### config.mk
export PLATFORM = asap7
export DESIGN_NAME = muldiv_unit
export DESIGN_NICKNAME = d
export VERILOG_FILES = /design/src/rtl/muldiv_unit.sv
export SDC_FILE = /design/constraint.sdc
export NUM_CORES = 1
export LEC_CHECK = 0
export ABC_CLOCK_PERIOD_IN_PS = 1439
export BUFFER_PORTS_ARGS = -buffer_cell BUFx2_ASAP7_75t_R
export CAP_MARGIN = 5
export CORE_AREA = 1 1 25.5 25.7
export CORNER = TC
export CTS_CLUSTER_DIAMETER = 15
export DETAILED_ROUTE_END_ITERATION = 10
export DIE_AREA = 0 0 26.5 26.7
export PLACE_DENSITY_LB_ADDON = 0.3
export RECOVER_POWER = 50
export SYNTH_ARGS = -nofsm -noshare
export SYNTH_HDL_FRONTEND = slang
export SYNTH_SLANG_ARGS = --single-unit
### constraint.sdc
# times in ps, capacitances in fF
create_clock -name clk -period 1439 [get_ports clk]
set_input_delay 143.9 -clock clk [delete_from_list [all_inputs] [get_ports clk]]
set_output_delay 143.9 -clock clk [all_outputs]
set_load 5 [all_outputs]
### src/rtl/muldiv_unit.sv
// muldiv_unit: iterative RV32M multiply/divide unit.
// Multiplies by one-bit-per-cycle shift-add and divides by restoring division.
// Both paths run on operand magnitudes and fix up the result sign on the way
// into DONE. Normal operations finish 33 edges after the accepting edge.
// Optional macro MULDIV_FAST_SPECIAL_EN: divide-by-zero and signed overflow
// skip the iterations and reach DONE on the first edge after acceptance.
module muldiv_unit #(
  parameter int WIDTH = 32
) (
  input  logic             clk,
  input  logic             rst_n,
  input  logic             start_i,
  input  logic [2:0]       funct3_i,
  input  logic [WIDTH-1:0] rs1_data_i,
  input  logic [WIDTH-1:0] rs2_data_i,
  input  logic [4:0]       rd_addr_i,
  output logic             busy_o,
  output logic             done_o,
  output logic [WIDTH-1:0] result_o,
  output logic [4:0]       wb_addr_o,
  output logic             wb_en_o
);

  typedef enum logic [1:0] {S_IDLE, S_MUL, S_DIV, S_DONE} state_e;

  state_e             state_q;
  logic [2:0]         op_q;
  logic [WIDTH-1:0]   b_q;        // multiplicand (MUL) or divisor (DIV) magnitude
  logic [2*WIDTH-1:0] acc_q;      // {product} or {remainder, quotient}
  logic [5:0]         cnt_q;
  logic               neg_q;      // negate product / quotient on fix-up
  logic               rem_neg_q;  // negate remainder on fix-up
  logic [WIDTH-1:0]   result_q;
  logic [4:0]         wb_addr_q;
  logic               busy_q;
  logic               done_q;

  logic               is_div, a_neg, b_neg, div_zero, div_ovf;
  logic [WIDTH-1:0]   mag_a, mag_b;
  logic [WIDTH:0]     mul_sum, div_rem_sh, div_trial;
  logic [2*WIDTH-1:0] mul_acc_d, div_acc_d, prod_fix;
  logic [WIDTH-1:0]   quo_fix, rem_fix, fix_result;

  // Operand decode on the raw inputs: signedness, magnitudes, special cases.
  // NOTE: every always_comb output gets a default first so no latch is inferred.
  always_comb begin
    is_div   = funct3_i[2];
    a_neg    = 1'b0;
    b_neg    = 1'b0;
    if (is_div) begin
      a_neg = ~funct3_i[0] & rs1_data_i[WIDTH-1];
      b_neg = ~funct3_i[0] & rs2_data_i[WIDTH-1];
    end else begin
      a_neg = (funct3_i[1:0] == 2'b01 || funct3_i[1:0] == 2'b10) & rs1_data_i[WIDTH-1];
      b_neg = (funct3_i[1:0] == 2'b01) & rs2_data_i[WIDTH-1];
    end
    mag_a    = a_neg ? -rs1_data_i : rs1_data_i;
    mag_b    = b_neg ? -rs2_data_i : rs2_data_i;
    div_zero = (rs2_data_i == '0);
    div_ovf  = ~funct3_i[0] && (rs1_data_i == {1'b1, {(WIDTH-1){1'b0}}}) &&
               (rs2_data_i == {WIDTH{1'b1}});
  end

  // One shift-add step, one restoring-division step, and the sign fix-up.
  always_comb begin
    mul_sum    = {1'b0, acc_q[2*WIDTH-1:WIDTH]} + (acc_q[0] ? {1'b0, b_q} : '0);
    mul_acc_d  = {mul_sum, acc_q[WIDTH-1:1]};
    div_rem_sh = {acc_q[2*WIDTH-1:WIDTH], acc_q[WIDTH-1]};
    div_trial  = div_rem_sh - {1'b0, b_q};
    div_acc_d  = div_trial[WIDTH] ? {div_rem_sh[WIDTH-1:0], acc_q[WIDTH-2:0], 1'b0}
                                  : {div_trial[WIDTH-1:0], acc_q[WIDTH-2:0], 1'b1};
    prod_fix   = neg_q ? -acc_q : acc_q;
    quo_fix    = neg_q ? -acc_q[WIDTH-1:0] : acc_q[WIDTH-1:0];
    rem_fix    = rem_neg_q ? -acc_q[2*WIDTH-1:WIDTH] : acc_q[2*WIDTH-1:WIDTH];
    if (op_q[2]) begin
      fix_result = op_q[1] ? rem_fix : quo_fix;
    end else begin
      fix_result = (op_q[1:0] == 2'b00) ? prod_fix[WIDTH-1:0] : prod_fix[2*WIDTH-1:WIDTH];
    end
  end

  // Control FSM and datapath registers with registered busy/done/result.
  // NOTE: the datapath registers are reset too, so an aborted operation leaves nothing behind.
  always_ff @(posedge clk or negedge rst_n) begin
    if (!rst_n) begin
      state_q   <= S_IDLE;
      op_q      <= '0;
      b_q       <= '0;
      acc_q     <= '0;
      cnt_q     <= '0;
      neg_q     <= 1'b0;
      rem_neg_q <= 1'b0;
      result_q  <= '0;
      wb_addr_q <= '0;
      busy_q    <= 1'b0;
      done_q    <= 1'b0;
    end else begin
      // NOTE: non-blocking assignments so every register samples pre-edge values.
      case (state_q)
        S_IDLE: begin
          if (start_i) begin
            op_q      <= funct3_i;
            wb_addr_q <= rd_addr_i;
            busy_q    <= 1'b1;
            cnt_q     <= '0;
            // A zero divisor keeps the all-ones quotient unsigned-looking.
            neg_q     <= (a_neg ^ b_neg) & ~(is_div & div_zero);
            rem_neg_q <= a_neg;
            if (is_div) begin
              state_q <= S_DIV;
              b_q     <= mag_b;
              acc_q   <= {{WIDTH{1'b0}}, mag_a};
`ifdef MULDIV_FAST_SPECIAL_EN
              if (div_zero || div_ovf) begin
                cnt_q <= 6'(WIDTH);
                acc_q <= div_zero ? {mag_a, {WIDTH{1'b1}}}
                                  : {{WIDTH{1'b0}}, 1'b1, {(WIDTH-1){1'b0}}};
              end
`endif
            end else begin
              state_q <= S_MUL;
              b_q     <= mag_a;
              acc_q   <= {{WIDTH{1'b0}}, mag_b};
            end
          end
        end
        S_MUL, S_DIV: begin
          if (cnt_q == 6'(WIDTH)) begin
            result_q <= fix_result;
            done_q   <= 1'b1;
            state_q  <= S_DONE;
          end else begin
            acc_q <= (state_q == S_MUL) ? mul_acc_d : div_acc_d;
            cnt_q <= cnt_q + 6'd1;
          end
        end
        S_DONE: begin
          done_q  <= 1'b0;
          busy_q  <= 1'b0;
          state_q <= S_IDLE;
        end
        default: state_q <= S_IDLE;
      endcase
    end
  end

  // div_ovf only matters to the fast path; keep it referenced in every build.
  logic unused_ovf;
  assign unused_ovf = div_ovf;

  assign busy_o    = busy_q;
  assign done_o    = done_q;
  assign result_o  = result_q;
  assign wb_addr_o = wb_addr_q;
  assign wb_en_o   = done_q && (wb_addr_q != 5'd0);

endmodule

==> results.cfg, run 1 <==
[status]
status = finished, violations left
violations = max-capacitance violations, max-slew violations

[routing]
drc_errors = 0
wl_m4_um = 935
avgRoutedWirePerCell_um = 3.13
wl_m2_um = 2710
drtIter0Drc = 643
vias_per_cell = 8.90
first_pass_iters = 4
ant_nets = 0
route.m3.wl_um = 3870
drt_wl_total_um = 7730
dr_total_vias = 21965

[global_route]
track_usage = 0.128
grt_max_degree = 102
grt-ovfl-total = 0
grt_pass1_wl_um = 11200
grt_pass1_vias = 18814

[logic_synthesis]
synth-seq-cells = 148
synthesis.area_um2 = 266
yosys_most_used_dff = DFFASRHQNx1
synth_warnings = 1
synth_commonest_cells = XNOR2x2, AO21x1, BUFx2
avgSynthCellArea_um2 = 0.124
yosysSeqAreaShare = 0.211
yosys.area.top_type_share = 0.211
yosysMostFrequentCell = XNOR2x2
synth.area.top_cells = DFFASRHQNx1, XNOR2x2, AO21x1, OA21x2, BUFx2
yosysUniqueCellTypes = 39
synthArstFlopShare = 1.00
synthCells = 2154
synth_area_leader_cell = DFFASRHQNx1

[final_layout]
n_fill_cell = 3091
post-route-util = 0.470
drive_gt1_frac = 0.416
multi_input_area_um2 = 191
seqCellArea_um2 = 56.1
layout.cells.non_filler = 2468
layout.nets = 2350
syn_to_final_growth_pct = 6.11
antenna_cells = 0

[timing]
slew_violations = 135
tightest_slew_ps = 501
slew_headroom = -0.566
fin_crit_ps = 665
period_share = 0.462
setup_viol_count_final = 0
hold_viol_final = 0
rsz0062_at_grt = false
fin_skew_ps = 7.36
whs_ps = 57.7
timing.fmax_ghz = 1.50
finalSetupTns_ps = 0

[setup_path]
critical_path.startpoint_type = register
worstPathArrival_ps = 725
path_cells = INVx1 > NAND2x1 > BUFx3 > NAND2x1 > NAND2x1 > AO221x1 > AO21x1 > OA21x2
crit_top_cell = NAND2x1
reg2reg_to = result_o[18]
cp-end-kind = register
reg2reg_from = state_q[0]
ff2ff_path_depth = 8
rrSetupSlack_ps = 774
cp.required_ps = 1499
worstSetupPathType = register to register
worstPathMaxFanout = 42
slowest_stage = NAND2x1
cp_slowest_stage_delay_ps = 157

[floorplanning]
core-area_um2 = 601
row_count = 91
ios = 115
start_util = 0.443
die_h_um = 26.7
die_area_um2 = 708
die_w_um = 26.5

[clock_network]
root_buffer = BUFx8
cts_setup_buffers = 0
cts_buffer_depth = 2
cts_sinks = 148
htreeDepth = 4
cts_buffers = 17
clk_pin_slew_ps = 14
cts.repair.resized = 0
hold_buffers = 0
clk_latency_ps = 82
cts_tree = done

[placed_design]
hpwl_um = 5860
gp_congestion = 0.632
numPlacedInstances = 2436
io_buffers = 114

[power_and_ir_drop]
powerDensity_nw_per_um2 = 6280
leakagePower_uw = 0.211
ir_drop_mv = 2.20

[min_path]
hold_path_depth = 1
worstHoldEndpoint = result_o[25]
holdCritPathClass = register to register
holdCritStartpoint = result_o[25]

[run]
max_cap_viol_count = 1
## cell families after synthesis
group / count (synthesis) / share of synthesized area
AND/OR/NAND/NOR: 694 / 0.236
AO/OA/AOI/OAI: 675 / 0.286
buffers and inverters: 306 / 0.0704
XOR/XNOR: 299 / 0.180
flip-flops: 148 / 0.211
adder cells (fa/ha/maj): 31 / 0.0158
other: 1 / 0.000164
## final cells by class
| type | instances | share of cell area |
|---|---|---|
| Multi-Input combinational cell | 1699 | 0.677 |
| Sequential cell | 148 | 0.199 |
| Timing Repair Buffer | 134 | 0.0359 |
| Tie cell | 148 | 0.0229 |
| Clock buffer | 22 | 0.0210 |
| Inverter | 125 | 0.0194 |
| Tap cell | 182 | 0.0188 |
| Clock inverter | 10 | 0.00604 |
## metal layers
metal / vias to the layer above / part of all wire / global-route usage
M7: - / 0 / 0
M6: 0 / 0 / 0
M5: 0 / 0.027 / 0.0274
M4: 180 / 0.12 / 0.0308
M3: 1763 / 0.50 / 0.269
M2: 12310 / 0.35 / 0.294
M1: 7712 / - / -
## through the flow
step	instance area (um^2)	power, uW	setup WS (ps)
after floorplan	273	1450	798
after global placement	275	1590	793
after detailed placement	275	1600	799
after CTS	283	1750	795
after global routing	282	1820	754
final	282	1770	774
## cells in the final DEF (no fill, tap or decap), drive strengths merged
| cell | instances |
|---|---|
| NOR3 | 2 |
| AO222 | 14 |
| AOI221 | 3 |
| OR4 | 32 |
| DFFASRHQN | 148 |
| AOI211 | 3 |
| OR5 | 8 |
| AND2 | 142 |
| AOI22 | 3 |
| NAND3 | 5 |
| OA21 | 126 |
| OA211 | 71 |
| OAI21 | 30 |
| AO32 | 24 |
| XOR2 | 39 |
| AO221 | 35 |
| AO21 | 235 |
| INV | 132 |
| OA31 | 12 |
| NAND2 | 125 |
| BUF | 156 |
| TIEHI | 148 |
| NOR2 | 96 |
| XNOR2 | 260 |
| FA | 2 |
| OR2 | 46 |
| OA22 | 30 |
| AND5 | 12 |
| MAJ | 29 |
| AOI21 | 42 |
| OR3 | 93 |
| AO22 | 14 |
| AND3 | 94 |
| OA222 | 14 |
| OAI22 | 17 |
| CKINVDC | 3 |
| AO31 | 2 |
| AND4 | 39 |
## worst max path at each step
stage | start | to | slack (ps) | depth (start not counted)
2_1_floorplan | acc_q[0] | acc_q[63] | 798 | 18
3_3_place_gp | state_q[0] | result_o[18] | 793 | 8
3_5_place_dp | state_q[0] | result_o[18] | 799 | 8
4_1_cts | state_q[0] | result_o[18] | 795 | 8
5_1_grt | state_q[0] | result_o[13] | 754 | 8
6_report | state_q[0] | result_o[18] | 774 | 8
## worst max-delay path, delay by kind of cell, from the launching register on
kind | cells | cell delay [ps]
AND/OR/NAND/NOR | 3 | 289
flip-flops | 1 | 96
buffers and inverters | 2 | 133
AO/OA/AOI/OAI | 3 | 105
## flip-flops by register name, summed over array words and instances (netlist names)
| signal | flops |
|---|---|
| rem_neg_q | 1 |
| cnt_q | 6 |
| neg_q | 1 |
| acc_q | 64 |
| done_o | 1 |
| result_o | 32 |
| b_q | 32 |
| state_q | 2 |
| op_q | 3 |
| busy_o | 1 |
| wb_addr_o | 5 |
## where the power goes
part / internal, uW / switching (uW)
Sequential: 191 / 141
Clock: 90.7 / 62.6
Combinational: 682 / 607
Total: 963 / 811
No activity file was read; power rests on OpenSTA's default activity.
==> inputs of run 2 (changes only) <==
ABC_CLOCK_PERIOD_IN_PS = 540   (was 1439)
clock period = 540 ps   (was 1439 ps; I/O delays follow)
==> results.cfg, run 2 (synthesis results as in run 1) <==
[routing]
drtIter0Drc = 627
dr_total_vias = 22223
ant_nets = 0
first_pass_iters = 4
drt_wl_total_um = 7660
vias_per_cell = 8.56
avgRoutedWirePerCell_um = 2.95
drc_errors = 0

[min_path]
holdCritPathClass = input port to register
holdCritStartpoint = rd_addr_i[4]

[timing]
period_share = 0.983
tightest_slew_ps = 301
setup_ws_ps = 9.14
whs_ps = 11.4
slew_violations = 0
finalSetupTns_ps = 0
fin_skew_ps = 7.54
timing.fmax_ghz = 1.88
fin_crit_ps = 531
slew_headroom = 0.0584
hold_viol_final = 0
setup_viol_count_final = 0

[placed_design]
pre_cts_slack_ps = 3.98
hpwl_um = 6110
io_buffers = 114
numPlacedInstances = 2551
gp_congestion = 0.632

[setup_path]
cp-end-kind = register
path_cells = INVx1 > AND2x2 > FAx1 > OR2x2 > OA211x2 > OA211x2 > OA21x2 > OR3x1 > AO221x2 > XNOR2x2 > BUFx3 > AND2x2 > XNOR2x2 > AO222x2
worstPathMaxFanout = 5
slowest_stage = DFFASRHQNx1
crit_start = b_q[0]
reg2reg_from = b_q[0]
cp_slowest_stage_delay_ps = 62
rrSetupSlack_ps = 9
critical_path.startpoint_type = register
cp.required_ps = 612
worstSetupPathType = register to register
worstPathArrival_ps = 603

[global_route]
grt_pass1_vias = 19327
track_usage = 0.128
grt_pass1_wl_um = 11200
grt_max_degree = 107
grt-ovfl-total = 0

[floorplanning]
die_h_um = 26.7
ios = 115
row_count = 91
die_area_um2 = 708
die_w_um = 26.5
start_util = 0.443
core-area_um2 = 601

[final_layout]
final_cell_mix = XNOR2x2, AO21x1, DFFASRHQNx1, TIEHIx1, AND2x2
regMostFlops = acc_q
seqCellArea_um2 = 56.1
layout.nets = 2478
n_fill_cell = 3113
largest_reg_flops = 64
antenna_cells = 0
multi_input_area_um2 = 191
syn_to_final_growth_pct = 10.7
drive_gt1_frac = 0.447
final_common_cell = XNOR2x2
layout.cells.non_filler = 2596

[clock_network]
cts_buffers = 17
htreeDepth = 4
cts_sinks = 148
clk_latency_ps = 83
cts_buffer_depth = 2
root_buffer = BUFx8
cts_tree = done
clk_pin_slew_ps = 14

[power_and_ir_drop]
powerDensity_nw_per_um2 = 16600
ir_drop_mv = 4.57
leakagePower_uw = 0.227

[run]
max_cap_viol_count = 0

[status]
status = finished clean
-- run 2: cell count changes in the layout (fill, tap and decap cells not counted), sizes merged --
| cell | delta |
|---|---|
| INV | +1 |
| CKINVDC | +2 |
| XNOR2 | +1 |
| BUF | +124 |
-- run 2: path summary, 6_finish.rpt --
kind	to	depth (start not counted)
min in group asynchronous	cnt_q[4]	2
max in group asynchronous	acc_q[51]	3
min reg2reg	result_o[26]	1
max	acc_q[35]	14
min	wb_addr_o[4]	3
max reg2reg	acc_q[35]	14
-- run 2: layer usage --
layer | wire length (um) | vias to the layer above | global-route usage
M5 | 286 | 0 | 0.0371
M1 | - | 7966 | -
M6 | 0 | 0 | 0
M7 | 0 | - | 0
M3 | 3880 | 1664 | 0.272
M4 | 875 | 194 | 0.0326
M2 | 2610 | 12399 | 0.281
-- run 2: final cells by class --
class | instances | share of cell area
clock inverter | 13 | 0.00821
tap | 182 | 0.0180
inverter | 125 | 0.0186
multi-input combinational | 1700 | 0.650
tie | 148 | 0.0220
sequential | 148 | 0.190
timing repair buffer | 261 | 0.0736
clock buffer | 19 | 0.0193
-- run 2: per-stage QoR --
stage | total power, uW | area (um^2) | utilization
floorplan | 3880 | 273 | -
global placement | 4400 | 285 | 0.475
detailed placement | 4420 | 285 | 0.475
CTS | 4850 | 294 | 0.490
global route | 5040 | 295 | 0.490
finish | 4900 | 295 | 0.490
-- run 2: critical path: cells and delay by family (launching register included) --
| family | cells | cell delay [ps] |
|---|---|---|
| XOR/XNOR | 2 | 79 |
| AO/OA/AOI/OAI | 5 | 190 |
| flip-flops | 1 | 62 |
| buffers and inverters | 2 | 47 |
| adder cells (fa/ha/maj) | 1 | 26 |
| AND/OR/NAND/NOR | 4 | 116 |
-- run 2: where the power goes --
| part | switching, uW | internal, uW | leakage [uW] |
|---|---|---|---|
| Sequential | 215 | 507 | 0.0246 |
| Combinational | 1810 | 1960 | 0.192 |
| Clock | 171 | 238 | 0.0107 |
-- run 2: what timing repair did --
item	4_1_cts	5_1_grt
pin swaps	0	2
setup buffers	2	2
endpoints found under the hold margin	25	0
cloned	0	1
hold buffers	8	0
resized for setup	0	1
setup endpoints to repair	8	10
==> inputs of run 3 (changes only) <==
RECOVER_POWER = 100   (was 50)
REMOVE_ABC_BUFFERS = 1   (was not set)
==> results.cfg, run 3 (synthesis results as in run 1) <==
[timing]
slew_violations = 107
slew_headroom = -0.806
period_share = 0.993
fin_skew_ps = 12.5
rsz0062_at_grt = false
setup_viol_count_final = 0
timing.fmax_ghz = 1.87
hold_viol_final = 0
fin_crit_ps = 536
whs_ps = 3.72
tightest_slew_ps = 578

[floorplanning]
ios = 115
row_count = 91
die_w_um = 26.5
start_util = 0.443
core-area_um2 = 601
die_h_um = 26.7
die_area_um2 = 708

[routing]
first_pass_iters = 4
dr_total_vias = 22860
drtIter0Drc = 697
drc_errors = 0
drt_wl_total_um = 7930
vias_per_cell = 8.80
avgRoutedWirePerCell_um = 3.05
ant_nets = 0

[clock_network]
clk_pin_slew_ps = 14
root_buffer = BUFx8
clk_latency_ps = 89
cts_buffers = 17
cts.repair.resized = 0
cts_buffer_depth = 2
cts_tree = done
htreeDepth = 4
cts_sinks = 148

[setup_path]
worstPathArrival_ps = 599
worstPathMaxFanout = 48
cp_slowest_stage_delay_ps = 82
critical_path.startpoint_type = register
cp.required_ps = 603
slowest_stage = DFFASRHQNx1
cp-end-kind = register
path_cells = BUFx4f > BUFx3 > AO21x1 > AO22x1 > OR5x1 > AO32x1 > OR3x1 > NAND3x1 > AO21x1 > AO32x1
worstSetupPathType = register to register

[placed_design]
gp_congestion = 0.626
io_buffers = 114
placed_cell_area_um2 = 286
hpwl_um = 6060

[power_and_ir_drop]
powerDensity_nw_per_um2 = 16700
leakagePower_uw = 0.227
p_sw_uw = 2190
intPower_uw = 2710
p_clk_frac = 0.088
p_sw_frac = 0.446
sequentialPowerShare = 0.141
ir_drop_mv = 5.61
power_frac_comb = 0.771

[min_path]
holdCritPathClass = input port to register

[global_route]
grt_max_degree = 107
track_usage = 0.133
grt_pass1_vias = 19899
grt-ovfl-total = 0
grt_pass1_wl_um = 11600

[run]
max_cap_viol_count = 1

[final_layout]
syn_to_final_growth_pct = 10.3
largest_reg_flops = 64
post-route-util = 0.488
drive_gt1_frac = 0.447
final_cell_mix = XNOR2x2, AO21x1, DFFASRHQNx1, TIEHIx1, AND2x2
final_common_cell = XNOR2x2
layout.nets = 2481
final_cell_area_um2 = 293
antenna_cells = 0
n_fill_cell = 3156
regMostFlops = acc_q

[status]
status = finished, violations left
violations = max-capacitance violations, max-slew violations
## run 3: cell count changes in the layout (fill, tap and decap cells not counted), moves of 2 or more
cell and delta:
BUFx2 +15, BUFx3 -6, BUFx6f -6, INVx6 +4
BUFx10 +3, CKINVDCx5p33 -3, INVx4 -3, CKINVDCx6p67 -2
## run 3: area by class of cell
type | count | area, um^2 | share of cell area
multi-input cells | 1699 | 191 | 0.652
flip-flops and latches | 148 | 56.1 | 0.191
repair buffers | 265 | 21.5 | 0.0732
tie cells | 148 | 6.47 | 0.0221
clock buffers | 22 | 6.30 | 0.0215
inverters | 125 | 5.47 | 0.0186
well taps | 182 | 5.31 | 0.0181
clock inverters | 10 | 1.04 | 0.00353
## run 3: per-layer routing
metal,vias to the layer above,routed length (um),global-route usage
M7,-,2,0
M6,2,0,0
M5,2,261,0.0332
M4,188,1010,0.0323
M3,1922,3900,0.273
M2,12774,2760,0.306
M1,7972,-,-
## run 3: power by group through the flow
stage	clock (uW)	sequential [uW]	combinational [uW]
after detailed placement	0	692	3730
after CTS	431	686	3750
after global placement	0	691	3710
final	431	691	3780
after global routing	443	699	3890
after floorplan	0	881	2850
## run 3: worst paths after layout
kind,endpoint,slack (ps),depth (start not counted),from
max,acc_q[60],4,10,acc_q[0]
min reg2reg,result_o[29],59,1,result_o[29]
min,wb_addr_o[1],4,3,rd_addr_i[1]
max in group asynchronous,result_o[16],193,3,rst_n
max reg2reg,acc_q[60],4,10,acc_q[0]
min in group asynchronous,result_o[11],19,2,rst_n
## run 3: metrics by stage
stage               total power (uW)  setup TNS (ps)  setup WS (ps)  instances
floorplan                       3730          -23934           -296       2120
global placement                4400               0           20.3       2559
detailed placement              4430               0           21.7       2559
CTS                             4860               0           12.5       2599
global route                    5030               0           1.22       2599
finish                          4900               0           3.97       2599
## run 3: what timing repair did
item                       in CTS  in global routing
hold endpoints to repair       47                  0
setup buffers                   0                  0
setup endpoints to repair       0                  0
hold buffers                    8                  0
## run 3: critical path, delay by kind of cell (launching register included)
kind / cells / cell delay (ps)
flip-flops: 1 / 82
buffers and inverters: 2 / 107
AO/OA/AOI/OAI: 5 / 159
AND/OR/NAND/NOR: 3 / 117
